<file path="config.mk">
export PLATFORM = ihp-sg13g2
export DESIGN_NAME = mem_bus_master_flat
export DESIGN_NICKNAME = d
export VERILOG_FILES = /design/src/rtl/mem_bus_master_if.sv /design/src/rtl/mem_bus_master.sv /design/src/flat_wrapper.sv
export SDC_FILE = /design/constraint.sdc
export NUM_CORES = 1
export LEC_CHECK = 0
export BUFFER_PORTS_ARGS = -buffer_cell sg13g2_buf_4
export CAP_MARGIN = 20
export CORE_MARGIN = 17
export CORE_UTILIZATION = 56
export DETAILED_ROUTE_END_ITERATION = 7
export GPL_TIMING_DRIVEN = 0
export PLACE_DENSITY_LB_ADDON = 0.05
export SLEW_MARGIN = 20
export SYNTH_ARGS = -nofsm -noshare
export SYNTH_HDL_FRONTEND = slang
export SYNTH_SLANG_ARGS = --single-unit
</file>
<file path="constraint.sdc">
create_clock -name clk -period 2.89 [get_ports clk]
set_clock_uncertainty 0.2 [all_clocks]
set_input_delay 0.578 -clock clk [delete_from_list [all_inputs] [get_ports clk]]
set_output_delay 0.578 -clock clk [all_outputs]
set_load 0.05 [all_outputs]
</file>
<file path="src/rtl/mem_bus_master_if.sv">
// Ram_STB/Ram_ACK bus between the CPU memory access unit and the RAM wait-state responder.
// The master drives the strobed cycle; the slave returns registered ACK and read data.
interface mem_bus_master_if #(
  parameter int ADDR_W = 32
) ();
  logic              Ram_STB;
  logic              Ram_WE;
  logic [ADDR_W-1:0] Ram_ADDR;
  logic [3:0]        Ram_SEL;
  logic [31:0]       Ram_DAT_O;
  logic [31:0]       Ram_DAT_I;
  logic              Ram_ACK;

  modport master (
    output Ram_STB, Ram_WE, Ram_ADDR, Ram_SEL, Ram_DAT_O,
    input  Ram_DAT_I, Ram_ACK
  );

  modport slave (
    input  Ram_STB, Ram_WE, Ram_ADDR, Ram_SEL, Ram_DAT_O,
    output Ram_DAT_I, Ram_ACK
  );
endinterface

</file>
<file path="src/rtl/mem_bus_master.sv">
// CPU-side memory access unit: turns one load/store request into one strobed bus cycle,
// steering byte/half lanes, extending load data and aborting cycles that never get ACK.
//
// Handshake: the CPU holds cpu_req and its operands stable while cpu_stall=1; the result
// is a single-cycle cpu_done or cpu_err pulse, during which cpu_stall=0. On the bus,
// Ram_STB stays high with stable outputs until a cycle with Ram_ACK=1 (or timeout), and
// always drops for at least one cycle between transactions.
module mem_bus_master #(
  parameter int TIMEOUT = 63,
  parameter int ADDR_W  = 32
) (
  input  logic              clk,
  input  logic              rst_n,
  input  logic              cpu_req,
  input  logic              cpu_we,
  input  logic [1:0]        cpu_size,
  input  logic              cpu_unsigned,
  input  logic [ADDR_W-1:0] cpu_addr,
  input  logic [31:0]       cpu_wdata,
  output logic              cpu_stall,
  output logic [31:0]       cpu_rdata,
  output logic              cpu_done,
  output logic              cpu_err,
  output logic [1:0]        state_dbg,
  mem_bus_master_if.master  bus
);

  typedef enum logic [1:0] {
    S_IDLE = 2'd0,
    S_BUS  = 2'd1,
    S_DONE = 2'd2
  } state_t;

  localparam logic [7:0] TMO_LAST = 8'(TIMEOUT - 1);

  state_t            state_q, state_d;
  logic [7:0]        tmo_cnt;
  logic              stb_q;
  logic              we_bus_q;
  logic [ADDR_W-1:0] addr_q;
  logic [3:0]        sel_q;
  logic [31:0]       dat_o_q;
  logic [1:0]        size_q;
  logic [1:0]        off_q;
  logic              uns_q;
  logic              we_q;

  logic              req_illegal;
  logic              timeout_hit;
  logic [3:0]        sel_d;
  logic [31:0]       dat_o_d;
  logic [7:0]        byte_lane;
  logic [15:0]       half_lane;
  logic [31:0]       load_ext;

  assign req_illegal = (cpu_size == 2'b11)
                     | ((cpu_size == 2'b01) & cpu_addr[0])
                     | ((cpu_size == 2'b10) & (cpu_addr[1:0] != 2'b00));
  assign timeout_hit = (tmo_cnt == TMO_LAST);

  // Next-state logic; ACK takes priority over the timeout on the same edge.
  always_comb begin
    state_d = state_q;
    case (state_q)
      S_IDLE: if (cpu_req) state_d = req_illegal ? S_DONE : S_BUS;
      S_BUS:  if (bus.Ram_ACK || timeout_hit) state_d = S_DONE;
      S_DONE: state_d = S_IDLE;
      default: state_d = S_IDLE;
    endcase
  end

  always_ff @(posedge clk) begin
    if (!rst_n) state_q <= S_IDLE;
    else        state_q <= state_d;
  end

  // Write lane steering from the live request, captured on entry to BUS.
  always_comb begin
    sel_d   = 4'hF;
    dat_o_d = cpu_wdata;
    case (cpu_size)
      2'b00: begin
        sel_d   = 4'b0001 << cpu_addr[1:0];
        dat_o_d = {4{cpu_wdata[7:0]}};
      end
      2'b01: begin
        sel_d   = cpu_addr[1] ? 4'b1100 : 4'b0011;
        dat_o_d = {2{cpu_wdata[15:0]}};
      end
      default: begin
        sel_d   = 4'hF;
        dat_o_d = cpu_wdata;
      end
    endcase
  end

  // Read lane selection and extension from the latched request.
  always_comb begin
    byte_lane = bus.Ram_DAT_I[7:0];
    case (off_q)
      2'd1:    byte_lane = bus.Ram_DAT_I[15:8];
      2'd2:    byte_lane = bus.Ram_DAT_I[23:16];
      2'd3:    byte_lane = bus.Ram_DAT_I[31:24];
      default: byte_lane = bus.Ram_DAT_I[7:0];
    endcase
    half_lane = off_q[1] ? bus.Ram_DAT_I[31:16] : bus.Ram_DAT_I[15:0];
    case (size_q)
      2'b00:   load_ext = {{24{~uns_q & byte_lane[7]}}, byte_lane};
      2'b01:   load_ext = {{16{~uns_q & half_lane[15]}}, half_lane};
      default: load_ext = bus.Ram_DAT_I;
    endcase
  end

  always_ff @(posedge clk) begin
    if (!rst_n) begin
      tmo_cnt   <= '0;
      stb_q     <= 1'b0;
      we_bus_q  <= 1'b0;
      addr_q    <= '0;
      sel_q     <= '0;
      dat_o_q   <= '0;
      size_q    <= '0;
      off_q     <= '0;
      uns_q     <= 1'b0;
      we_q      <= 1'b0;
      cpu_rdata <= '0;
      cpu_done  <= 1'b0;
      cpu_err   <= 1'b0;
    end else begin
      cpu_done <= 1'b0;
      cpu_err  <= 1'b0;
      case (state_q)
        S_IDLE: begin
          if (cpu_req) begin
            if (req_illegal) begin
              cpu_err   <= 1'b1;
              cpu_rdata <= '0;
            end else begin
              stb_q    <= 1'b1;
              we_bus_q <= cpu_we;
              addr_q   <= {cpu_addr[ADDR_W-1:2], 2'b00};
              sel_q    <= sel_d;
              dat_o_q  <= dat_o_d;
              size_q   <= cpu_size;
              off_q    <= cpu_addr[1:0];
              uns_q    <= cpu_unsigned;
              we_q     <= cpu_we;
              tmo_cnt  <= '0;
            end
          end
        end
        S_BUS: begin
          if (bus.Ram_ACK) begin
            stb_q     <= 1'b0;
            we_bus_q  <= 1'b0;
            cpu_done  <= 1'b1;
            cpu_rdata <= we_q ? 32'h0 : load_ext;
          end else if (timeout_hit) begin
            stb_q     <= 1'b0;
            we_bus_q  <= 1'b0;
            cpu_err   <= 1'b1;
            cpu_rdata <= '0;
          end else begin
            tmo_cnt <= tmo_cnt + 8'd1;
          end
        end
        default: ;
      endcase
    end
  end

  assign cpu_stall     = ((state_q == S_IDLE) && cpu_req) || (state_q == S_BUS);
  assign state_dbg     = state_q;
  assign bus.Ram_STB   = stb_q;
  assign bus.Ram_WE    = we_bus_q;
  assign bus.Ram_ADDR  = addr_q;
  assign bus.Ram_SEL   = sel_q;
  assign bus.Ram_DAT_O = dat_o_q;

endmodule
</file>
<file path="src/flat_wrapper.sv">
// flat-port wrapper written by rule: the top's interface ports become plain ports
module mem_bus_master_flat 
#(
  parameter int TIMEOUT = 63,
  parameter int ADDR_W  = 32
)
  (clk, rst_n, cpu_req, cpu_we, cpu_size, cpu_unsigned, cpu_addr, cpu_wdata, cpu_stall, cpu_rdata, cpu_done, cpu_err, state_dbg, bus_Ram_STB, bus_Ram_WE, bus_Ram_ADDR, bus_Ram_SEL, bus_Ram_DAT_O, bus_Ram_DAT_I, bus_Ram_ACK);
  mem_bus_master_if #(.ADDR_W(ADDR_W)) bus_i ();
  input  logic clk;
  input  logic rst_n;
  input  logic cpu_req;
  input  logic cpu_we;
  input  logic [1:0] cpu_size;
  input  logic cpu_unsigned;
  input  logic [ADDR_W-1:0] cpu_addr;
  input  logic [31:0] cpu_wdata;
  output logic cpu_stall;
  output logic [31:0] cpu_rdata;
  output logic cpu_done;
  output logic cpu_err;
  output logic [1:0] state_dbg;
  output wire logic [$bits(bus_i.Ram_STB)-1:0] bus_Ram_STB;
  output wire logic [$bits(bus_i.Ram_WE)-1:0] bus_Ram_WE;
  output wire logic [$bits(bus_i.Ram_ADDR)-1:0] bus_Ram_ADDR;
  output wire logic [$bits(bus_i.Ram_SEL)-1:0] bus_Ram_SEL;
  output wire logic [$bits(bus_i.Ram_DAT_O)-1:0] bus_Ram_DAT_O;
  input wire logic [$bits(bus_i.Ram_DAT_I)-1:0] bus_Ram_DAT_I;
  input wire logic [$bits(bus_i.Ram_ACK)-1:0] bus_Ram_ACK;
  assign bus_Ram_STB = bus_i.Ram_STB;
  assign bus_Ram_WE = bus_i.Ram_WE;
  assign bus_Ram_ADDR = bus_i.Ram_ADDR;
  assign bus_Ram_SEL = bus_i.Ram_SEL;
  assign bus_Ram_DAT_O = bus_i.Ram_DAT_O;
  assign bus_i.Ram_DAT_I = bus_Ram_DAT_I;
  assign bus_i.Ram_ACK = bus_Ram_ACK;
  mem_bus_master #(.TIMEOUT(TIMEOUT), .ADDR_W(ADDR_W)) u_core (.clk(clk), .rst_n(rst_n), .cpu_req(cpu_req), .cpu_we(cpu_we), .cpu_size(cpu_size), .cpu_unsigned(cpu_unsigned), .cpu_addr(cpu_addr), .cpu_wdata(cpu_wdata), .cpu_stall(cpu_stall), .cpu_rdata(cpu_rdata), .cpu_done(cpu_done), .cpu_err(cpu_err), .state_dbg(state_dbg), .bus(bus_i));
endmodule
</file>
# Word-level counts from Yosys, hierarchy flattened
# Index checks and enable logic that the tools add are counted.
# op_classes
n_mux	35
n_bitwise	8
add_sub_neg	1
n_reduce_logical	14
eq_ne	16
n_shift	1
# ops
operator	n
case mux 32 bit (2 select lines)	3
two-way mux 32 bit	5
two-way mux 8 bit	4
case mux 8 bit (3 select lines)	1
two-way mux 16 bit	1
case mux 8 bit (2 select lines)	1
two-way mux 1 bit	11
adder 8 x 1 -> 8 bit, second input constant	1
equality test 2 x 1 -> 1 bit, second input constant	4
equality test 2 bit, second input constant	4
equality test 8 x 6 -> 1 bit, second input constant	1
inequality test 2 bit, second input constant	4
case mux 4 bit (2 select lines)	1
AND reduction 4 bit	2
logical NOT 2 bit	3
two-way mux 2 bit	3
case mux 1 bit (2 select lines)	3
AND reduction 5 bit	1
AND 1 bit	4
two-way mux 4 bit	1
inequality test 2 x 1 -> 1 bit, second input constant	2
case mux 2 bit (2 select lines)	1
AND reduction 2 bit	2
nonzero test 2 bit	2
7 further kinds	10
# totals
output_inout_bits	107
word_cells	89
reg_bits	118
inputBits	104

# Depth between registers and ports, before layout
# Gate-level depths: netlist (run 1).
# logic_depth
ltp_word	7
ltp_mapped	8
mapped_depth_nobuf	5

# Worst setup path before layout (run 1)
# OpenSTA, ideal clock, no wires.
# synth_timing
kind	input to register
start	input port cpu_req
end	register u_core.cpu_rdata[7]
setup_time_ps	122
path_stages	6
arrival_ps	1456
t_required_ps	2568
n_path_buf	1
setup_slack_ps	1112
path_cell_list	nor2_1 > nor2_1 > o21ai_1 > o21ai_1 > buf_2 > o21ai_1
# synth_between
elab_chain_len	2
# synth_lines
element	line_no	rtl
start, declared	flat_wrapper.sv:11	input logic cpu_req;
inequality test 2 bit (no line)	--	
AND reduction 4 bit (no line)	--	
end signal, assigned	mem_bus_master.sv:157	cpu_rdata <= we_q ? 32'h0 : load_ext;
end, declared	mem_bus_master.sv:21	output logic [31:0] cpu_rdata,
# No other way between the ends.
# A chain may end at the register's enable or synchronous reset.

# Worst setup path after layout (run 1)
# layout_timing
start	input port cpu_addr[1]
end	register u_core.dat_o_q[16], in the netlist u_core.bus.Ram_DAT_O[16]
# layout_between
elab_chain_len	5
# layout_lines
element	line_no	rtl
start, declared	flat_wrapper.sv:15	input logic [ADDR_W-1:0] cpu_addr;
nonzero test 2 bit	mem_bus_master.sv:58	| ((cpu_size == 2'b10) & (cpu_addr[1:0] != 2'b00));
AND 1 bit	mem_bus_master.sv:58	
bitwise OR 1 bit	mem_bus_master.sv:58	
inverter 1 bit (no line)	--	
AND reduction 3 bit (no line)	--	
end signal, assigned	mem_bus_master.sv:143	dat_o_q <= dat_o_d;
end, declared	mem_bus_master.sv:42	logic [31:0] dat_o_q;
# No other way between the ends.

==> reports/results.ini, run 1 <==
[grt]
top_usage_layer = Metal2
grt_pass1_vias = 6399
use_metal4_pct = 0.967
grt_util_all_layers_pct = 13.3
metal2_usage_pct = 35.5
antenna_found_initial = 0
grt_pass1_wl_um = 45600
grt.overflow.total = 0
globalRoutemetal3Util_pct = 18.8
grt_max_degree = 17

[outcome]
violations = max-fanout violations
status = finished, violations left

[yosys]
synth_area_mm2 = 0.0110
ys_warn_count = 1
synth.distinct_cells = 35
synth_ff_type = dfrbpq_1
synth_seq_cells = 118
syn_area_per_cell_um2 = 16.2
netlist_instances = 679
yosysSeqAreaShare_pct = 52.5

[routing]
drtIter0Drc = 388
route.metal3.wl_um = 11900
wl_per_cell_um = 26.7
routed_wl_um = 29600
drcViolationCount = 0
wirelength_metal2_um = 15800
vias = 6150
vias_per_cell = 5.55
dr_wl_metal4_um = 1780
firstDrtPassIters = 4
ant_nets = 0

[final_layout]
area_growth_pct = 52.2
diodes = 0
drive_gt1_share_pct = 25.4
finalNetCount = 1205

[clock_tree]
postCtsSetupRepairBufs = 0
clkSlewWorstSetupHoldPaths_ns = 0.02
htree_levels = 5
cts.sinks = 118
cts_hold_repair.buffers = 0
numCtsBuffers = 49
cts_resized = 0
clk_path_buf_depth = 3
cts_root_buf = buf_8
clkLatencyLatePin_ns = 0.36
cts_tree = built

[critical_path]
crit_path_start_kind = primary input
critPathArrivalTime_ns = 2.01
required_ns = 2.92
crit_fanout = 8
cp_slowest_cell = or3_1
path_buf_inv = 5
crit_family = buffers and inverters
slowest_delay_ns = 0.20
critPathKind = in2reg
cp-end-kind = flop
path_cells = buf_4 -> or3_1 -> a21oi_2 -> and2_1 -> buf_4 -> buf_1 -> buf_2 -> buf_1 -> nor2_1 -> nor3_1

[timing]
timing.fmax_ghz = 0.503
slew_viol_final = 0
tns_ns = 0
rsz0062_at_grt = false
tightest_slew_ns = 0.258
setup_violations = 0
drv_fanout = 1
finalHoldViolations = 0
fin_crit_sh_pct = 68.7
min_period_ns = 1.99
whs_ns = 0.0988
slew-limit-headroom_pct = 89.7

[placement]
dpl.hpwl_um = 23100
gp_congestion = 0.571
port_buffers = 207

[floorplan]
fp.dieH_um = 174
tap-cell-count = 0
die_area_mm2 = 0.0304
ios = 211
coreArea_mm2 = 0.0190
die_w_um = 174
fp-row-count = 36
initial_utilization_pct = 57.9

[power]
p_leak_nw = 298
power.density_mw_per_mm2 = 314
vdd_drop_max_mv = 3.30

[hold_path]
hold_path.class = reg2reg

[job]
maxCapViolations = 0

## worst register-to-register path, stage delays in order, from the launching register on
cell	delay, ns
dfrbpq_1	0.23
or2_1	0.15
a21oi_2	0.17
and2_1	0.15
buf_4	0.10
buf_1	0.19
buf_2	0.15
buf_1	0.18
nor2_1	0.08
nor3_1	0.12
## registers in the layout, summed over array words and instances, names as in the netlist
name	count
u_core.cpu_rdata	32
u_core.we_q	1
u_core.tmo_cnt	8
u_core.bus.Ram_STB	1
u_core.bus.Ram_WE	1
u_core.cpu_done	1
u_core.uns_q	1
u_core.size_q	2
u_core.cpu_err	1
u_core.off_q	2
u_core.bus.Ram_SEL	4
u_core.state_dbg	2
u_core.bus.Ram_DAT_O	32
u_core.bus.Ram_ADDR	30
## per-layer routing
metal | up-vias | part of all wire (%)
Metal1 | 3136 | -
Metal2 | 2771 | 54
Metal4 | 3 | 6.0
Metal5 | - | 0.058
Metal3 | 240 | 40
## logic make-up after synthesis
family | after synthesis | share of synthesized area (%)
compound gates | 183 | 16.8
buf+inv | 74 | 5.37
flops | 118 | 52.5
mux | 30 | 5.12
other cells | 2 | 0.132
simple gates | 272 | 20.1
## layout by cell type (no fill, tap or decap), drive strengths merged, types with 5 or more instances in the layout
master and n:
dfrbpq 118, nand2b 5, and3 9, o21ai 27
buf 358, a21oi 98, inv 28, nand2 135
nor2 56, nor2b 19, nor3 25, a21o 41
tiehi 118, nand3 6, mux2 29, a22oi 17
## synthesized netlist by cell type (2+ instances only)
library cell,count,area (um2)
a21o_1,41,521
a21oi_1,96,871
a21oi_2,2,29.0
a22oi_1,17,184
and2_1,3,27.2
and3_1,8,102
buf_1,38,276
buf_2,13,118
buf_4,2,29.0
buf_8,3,70.8
dfrbpq_1,118,5780
inv_1,18,98.0
mux2_1,29,526
nand2_1,134,973
nand2b_1,5,45.4
nand3_1,6,54.4
nand4_1,3,32.7
nor2_1,54,392
nor2_2,2,21.8
nor2b_1,18,163
nor3_1,25,227
o21ai_1,27,245
or2_1,2,18.1
or3_1,4,50.8
## where the power goes
group,internal [mW],total [mW],switching (mW)
sequential,2.32,2.35,0.0291
clock,1.65,2.29,0.647
combinational,0.253,0.619,0.365
total,4.22,5.26,1.04
## cell type report
class / count / area (um2)
Sequential cell: 118 / 5780
Timing Repair Buffer: 253 / 3340
Buffer: 56 / 494
Inverter: 18 / 98.0
Multi-Input combinational cell: 485 / 4630
Clock inverter: 10 / 54.4
Clock buffer: 49 / 1500
Fill cell: 638 / 2240
Tie cell: 120 / 871
## worst paths after layout
kind | cells after the start | end | start | slack [ns]
setup / recovery | 10 | u_core.bus.Ram_DAT_O[16] | cpu_addr[1] | 0.90
hold reg to reg | 2 | u_core.bus.Ram_ADDR[19] | u_core.bus.Ram_ADDR[19] | 0.1
setup reg to reg | 9 | u_core.bus.Ram_DAT_O[16] | u_core.state_dbg[1] | 1.04
hold / removal | 2 | u_core.bus.Ram_ADDR[19] | u_core.bus.Ram_ADDR[19] | 0.1
## through the flow
step	total power [mW]	setup slack [ns]	utilization [%]	area [um2]	instances
6_report	5.26	0.904	88.2	16800	1109
5_1_grt	5.41	0.838	88.2	16800	1109
4_1_cts	5.26	0.944	88.2	16800	1109
3_5_place_dp	2.97	0.560	80.0	15200	1050
3_3_place_gp	2.93	0.957	78.3	14900	1004
2_1_floorplan	2.70	1.11	-	11900	797
(Power assumes the default switching activity.)
==> run 2, diff against run 1 <==
--- a/config.mk
+++ b/config.mk
@@ -8,7 +8,7 @@
 export BUFFER_PORTS_ARGS = -buffer_cell sg13g2_buf_4
 export CAP_MARGIN = 20
 export CORE_MARGIN = 17
-export CORE_UTILIZATION = 56
+export CORE_UTILIZATION = 47
 export DETAILED_ROUTE_END_ITERATION = 7
 export GPL_TIMING_DRIVEN = 0
 export PLACE_DENSITY_LB_ADDON = 0.05
==> constraint.sdc (replaced) <==
create_clock -name clk -period 1.8 [get_ports clk]
set_clock_uncertainty 0.2 [all_clocks]
set_input_delay 0.36 -clock clk [delete_from_list [all_inputs] [get_ports clk]]
set_output_delay 0.36 -clock clk [all_outputs]
set_load 0.05 [all_outputs]
==> run 2 against run 1 <==
The flow still finishes with violations (max-fanout violations). Critical path depth decreased by 5. Core utilization shrank 10 points. Setup slack worse by 0.84 ns. Wire length grew 1.3%. Via count grew 1.9%. Sequential share of layout area decreased by 1.6 points. Sequential cell count did not move. Global-route usage decreased by 1.8 points. Die area rose by 15%. Combinational power is 71% higher. Total power is 62% higher. Register-to-register slack lost 0.91 ns. Critical path type is now in2out. Largest power group unchanged.
==> reports/results.ini, run 2 (synthesis results as in run 1) <==
[floorplan]
initial_utilization_pct = 48.9  ; -9.0 points
fp.dieH_um = 187  ; +7.4%
die_area_mm2 = 0.0350  ; +15%
die_w_um = 187  ; +7.4%
fp-row-count = 39  ; +8.3%
ios = 211  ; unchanged
coreArea_mm2 = 0.0225  ; +18%
tap-cell-count = 0  ; unchanged

[timing]
fin_crit_sh_pct = 96.6
drv_fanout = 1  ; unchanged
timing.fmax_ghz = 0.575
postLayoutSetupSlackWorst_ns = 0.0618  ; -0.842 ns
finalHoldViolations = 0  ; unchanged
slew-limit-headroom_pct = 90.6  ; +0.93 points
tightest_slew_ns = 0.235  ; -0.0234 ns
min_period_ns = 1.74
slew_viol_final = 0  ; unchanged
setup_violations = 0  ; unchanged
rsz0062_at_grt = false
tns_ns = 0  ; unchanged

[hold_path]
holdPathStages = 3  ; +1
hold_path.class = in2reg

[grt]
grt.overflow.total = 0  ; unchanged
grt_pass1_vias = 6444  ; +0.70%
grt_max_degree = 17  ; unchanged
metal2_usage_pct = 29.1  ; -6.3 points
use_metal4_pct = 0.359  ; -0.61 points
top_usage_layer = Metal2
grt_pass1_wl_um = 45000  ; -1.5%
globalRoutemetal3Util_pct = 17.7  ; -1.1 points
grt_util_all_layers_pct = 11.5  ; -1.8 points
antenna_found_initial = 0  ; unchanged

[routing]
ant_nets = 0  ; unchanged
drcViolationCount = 0  ; unchanged
drtIter0Drc = 275  ; -29%
vias = 6265  ; +1.9%
routed_wl_um = 30000  ; +1.3%
wl_per_cell_um = 25.8  ; -3.0%
vias_per_cell = 5.41  ; -2.5%
firstDrtPassIters = 4  ; unchanged

[critical_path]
required_ns = 1.24  ; -1.68 ns
path_buf_inv = 3  ; -2
critPathKind = in2out
cp-end-kind = primary output
critPathArrivalTime_ns = 1.18  ; -0.83 ns
cp_slowest_cell = dlygate4sd3_1
crit_path_start_kind = primary input
rr_worst_depth = 9  ; unchanged
crit_family = buffers and inverters
crit_fanout = 6  ; -2
cp.depth = 5  ; -5
path_cells = dlygate4sd3_1 -> buf_4 -> nor2_1 -> nor2_1 -> buf_4
slowest_delay_ns = 0.36  ; +0.16 ns

[outcome]
violations = max-fanout violations
status = finished, violations left

[clock_tree]
cts_root_buf = buf_8
cts_tree = built
clkLatencyLatePin_ns = 0.37  ; about the same
clk_path_buf_depth = 3  ; unchanged
clkSlewWorstSetupHoldPaths_ns = 0.02  ; about the same
numCtsBuffers = 49  ; unchanged
cts.sinks = 118  ; unchanged
htree_levels = 5  ; unchanged

[power]
p_leak_nw = 471  ; +58%
power.density_mw_per_mm2 = 484  ; +54%
vdd_drop_max_mv = 14.0  ; +320%

[placement]
placed_cells = 1050  ; unchanged
port_buffers = 207  ; unchanged
dpl.hpwl_um = 22900  ; -0.79%
dpl_worst_slack_ns = -0.290  ; -0.850 ns
gp_congestion = 0.586  ; +2.7%

[job]
maxCapViolations = 0  ; unchanged

[final_layout]
final_cells = 1159  ; +4.5%
diodes = 0  ; unchanged
final_cell_mix = 209 x buf_4, 134 x nand2_1, 118 x dfrbpq_1, 118 x tiehi, 96 x a21oi_1
area_growth_pct = 59.8
finalNetCount = 1255  ; +4.1%
drive_gt1_share_pct = 24.8  ; -0.58 points
final_common_cell = buf_4

-- run 2: cell count changes in the layout (fill, tap and decap cells not counted), sizes merged --
cell and delta:
dlygate4sd3 +50
-- run 2: metal layers --
layer / vias to the layer above / wire length, um
Metal5: - / 0
Metal3: 139 / 12800
Metal2: 2894 / 16200
Metal1: 3232 / -
Metal4: 0 / 968
-- run 2: final timing paths --
check | startpoint | end | slack, ns
setup / recovery | cpu_req | cpu_stall | 0.06
hold / removal | bus_Ram_DAT_I[0] | u_core.cpu_rdata[0] | 0.03
setup reg to reg | u_core.state_dbg[1] | u_core.bus.Ram_ADDR[28] | 0.13
hold reg to reg | u_core.cpu_rdata[4] | u_core.cpu_rdata[4] | 0.10
-- run 2: what timing repair did --
item | in CTS | in global routing
endpoints found under the setup margin | 1 | 42
setup buffers | 0 | 0
hold buffers | 50 | 0
endpoints found under the hold margin | 51 | 0
pin swaps | 0 | 1
gates resized for setup | 1 | 5
-- run 2: layout make-up --
cell class,instances,area (um2)
clock buffer,49,1500
sequential,118,5780
timing repair buffer,303,4170
tie,120,871
clock inverter,10,54.4
inverter,18,98.0
buffer,56,494
multi-input combinational,485,4630
fill,927,4910
-- run 2: power by group --
| group | total (mW) | switching (mW) | internal, mW |
|---|---|---|---|
| clock | 3.69 | 1.05 | 2.65 |
| sequential | 3.77 | 0.0478 | 3.72 |
| combinational | 1.06 | 0.592 | 0.467 |
| total | 8.52 | 1.69 | 6.83 |
-- run 2: tightest hold or removal path: cells and delay by family --
kind	cells	cell delay [ns]
buffers and inverters	1	0.06
AO/OA/AOI/OAI	2	0.11
-- run 2: through the flow --
| step | power (mW) | hold WS, ns | util (%) | area (um2) |
|---|---|---|---|---|
| 3_5_place_dp | 4.77 | 0.0925 | 67.6 | 15200 |
| 5_1_grt | 8.78 | 0.0147 | 78.2 | 17600 |
| 4_1_cts | 8.53 | 0.00283 | 78.1 | 17600 |
| 3_3_place_gp | 4.72 | 0.0876 | 66.1 | 14900 |
| 6_report | 8.52 | 0.0344 | 78.2 | 17600 |
| 2_1_floorplan | 4.33 | 0.0777 | - | 11900 |
==> run 3, diff against run 2 <==
--- a/config.mk
+++ b/config.mk
@@ -11,7 +11,7 @@
 export CORE_UTILIZATION = 47
 export DETAILED_ROUTE_END_ITERATION = 7
 export GPL_TIMING_DRIVEN = 0
-export PLACE_DENSITY_LB_ADDON = 0.05
+export PLACE_DENSITY = 0.89
 export SLEW_MARGIN = 20
 export SYNTH_ARGS = -nofsm -noshare
 export SYNTH_HDL_FRONTEND = slang
==> run 3 against run 2 <==
Fmax about the same. Worst hold slack got worse by 0.0046 ns. Sequential cell count did not move. The flow still finishes with violations (max-fanout violations). Largest power group unchanged. Combinational power hardly changed. Register-to-register slack lost 0.07 ns.
==> reports/results.ini, run 3 (synthesis results as in run 1) <==
[clock_tree]
numCtsBuffers = 49  ; unchanged
cts.sinks = 118  ; unchanged
clkSlewWorstSetupHoldPaths_ns = 0.02  ; about the same
clk_path_buf_depth = 3  ; unchanged
htree_levels = 5  ; unchanged
clkLatencyLatePin_ns = 0.36  ; about the same
cts_tree = built
cts_root_buf = buf_8

[critical_path]
path_cells = or2_1 -> a21oi_2 -> and2_1 -> buf_4 -> buf_2 -> buf_2 -> buf_1 -> nor2_1 -> nor3_1
critPathArrivalTime_ns = 1.75  ; +0.57 ns
path_buf_inv = 4  ; +1
critPathMostFrequentCell = buf_2
cp-end-kind = flop
required_ns = 1.81  ; +0.57 ns
crit_family = buffers and inverters
critPathKind = reg2reg
cp_slowest_cell = dfrbpq_1
crit_fanout = 8  ; +2
crit_path_start_kind = flop
slowest_delay_ns = 0.22  ; -0.14 ns

[power]
vdd_drop_max_mv = 9.73  ; -30%
power_mw = 8.57  ; +0.55%
power.density_mw_per_mm2 = 488  ; +0.81%
p_leak_nw = 483  ; +2.5%

[floorplan]
ios = 211  ; unchanged
tap-cell-count = 0  ; unchanged
coreArea_mm2 = 0.0225  ; unchanged
die_area_mm2 = 0.0350  ; unchanged
die_w_um = 187  ; unchanged
fp-row-count = 39  ; unchanged
initial_utilization_pct = 48.9  ; unchanged
fp.dieH_um = 187  ; unchanged

[grt]
grt_max_degree = 17  ; unchanged
antenna_found_initial = 0  ; unchanged
grt.overflow.total = 0  ; unchanged
grt_pass1_vias = 6679  ; +3.6%
grt_util_all_layers_pct = 12.8  ; +1.3 points
grt_pass1_wl_um = 49600  ; +10%

[final_layout]
seqCellArea_mm2 = 0.00578  ; unchanged
fin_util_pct = 78.0  ; -0.20 points
fillers = 884  ; -4.6%
diodes = 0  ; unchanged
final_cell_mix = 209 x buf_4, 134 x nand2_1, 118 x dfrbpq_1, 118 x tiehi, 96 x a21oi_1
fin_area_mm2 = 0.0175  ; -0.26%
area_growth_pct = 59.3
final_common_cell = buf_4
final_cells = 1157  ; -0.17%
multi_input_area_mm2 = 0.00463  ; about the same
finalNetCount = 1253  ; -0.16%
drive_gt1_share_pct = 24.6  ; -0.22 points

[routing]
wl_per_cell_um = 28.7  ; +11%
drtIter0Drc = 436  ; +59%
drcViolationCount = 0  ; unchanged
vias_per_cell = 5.63  ; +4.1%
firstDrtPassIters = 5  ; +1
vias = 6511  ; +3.9%
routed_wl_um = 33200  ; +11%
ant_nets = 0  ; unchanged

[timing]
slew-limit-headroom_pct = 90.2  ; -0.47 points
whs_ns = 0.0299  ; -0.00457 ns
tightest_slew_ns = 0.247  ; +0.0119 ns
slew_viol_final = 0  ; unchanged
min_period_ns = 1.74  ; -0.00143 ns
setup_violations = 0  ; unchanged
drv_fanout = 1  ; unchanged
finalHoldViolations = 0  ; unchanged
timing.fmax_ghz = 0.576  ; about the same
rsz0062_at_grt = false
tns_ns = 0  ; unchanged
fin_crit_sh_pct = 96.5  ; about the same
postLayoutSetupSlackWorst_ns = 0.0633  ; +0.00143 ns

[hold_path]
hold_path.class = in2reg

[placement]
dpl_worst_slack_ns = -0.236  ; +0.0543 ns
dpl.hpwl_um = 24000  ; +4.8%
port_buffers = 207  ; unchanged
gp_congestion = 0.580  ; -1.1%
placed_cells = 1050  ; unchanged
placed_area_mm2 = 0.0152  ; unchanged

[outcome]
violations = max-fanout violations
status = finished, violations left

[job]
maxCapViolations = 0  ; unchanged

## run 3: cell count changes in the layout (fill, tap and decap cells not counted)
cell           previous run  this run
nor2b_2                   1         2
dlygate4sd3_1            50        47
buf_2                    19        15
nor2b_1                  18        17
buf_1                    78        83
## run 3: path summary, 6_finish.rpt
check | start | endpoint | slack [ns] | depth (start not counted)
worst max-delay path | u_core.state_dbg[1] | u_core.bus.Ram_DAT_O[19] | 0.06 | 9
worst min-delay path | cpu_req | u_core.cpu_err | 0.03 | 3
worst max register to register | u_core.state_dbg[1] | u_core.bus.Ram_DAT_O[19] | 0.06 | 9
worst min register to register | u_core.bus.Ram_ADDR[15] | u_core.bus.Ram_ADDR[15] | 0.10 | 2
## run 3: layout make-up
| cell class | instances | area share, % |
|---|---|---|
| multi-input combinational | 485 | 26.4 |
| buffer | 56 | 2.81 |
| clock buffer | 49 | 8.57 |
| tie | 120 | 4.96 |
| sequential | 118 | 32.9 |
| timing repair buffer | 301 | 23.5 |
| inverter | 18 | 0.558 |
| clock inverter | 10 | 0.310 |
## run 3: report_power, final
part	switching (mW)	internal (mW)	total, mW
combinational	0.620	0.463	1.08
clock	1.07	2.65	3.71
sequential	0.0499	3.72	3.77
## run 3: metal layers
metal   global-route usage, %  routed length, um
Metal5                      0                 12
Metal4                  0.757               1780
Metal3                   18.2              13700
Metal2                   34.0              17700
## run 3: timing repair
action,4_1_cts,5_1_grt
endpoints found under the setup margin,1,39
hold buffers,47,0
endpoints found under the hold margin,48,0
gates resized for setup,1,2
setup buffers,0,1
## run 3: worst reg2reg max path: stages, from the launching register on
cell and delay, ns:
dfrbpq_1 0.22, or2_1 0.15, a21oi_2 0.12, and2_1 0.12, buf_4 0.09, buf_2 0.14
buf_2 0.13, buf_1 0.17, nor2_1 0.09, nor3_1 0.15
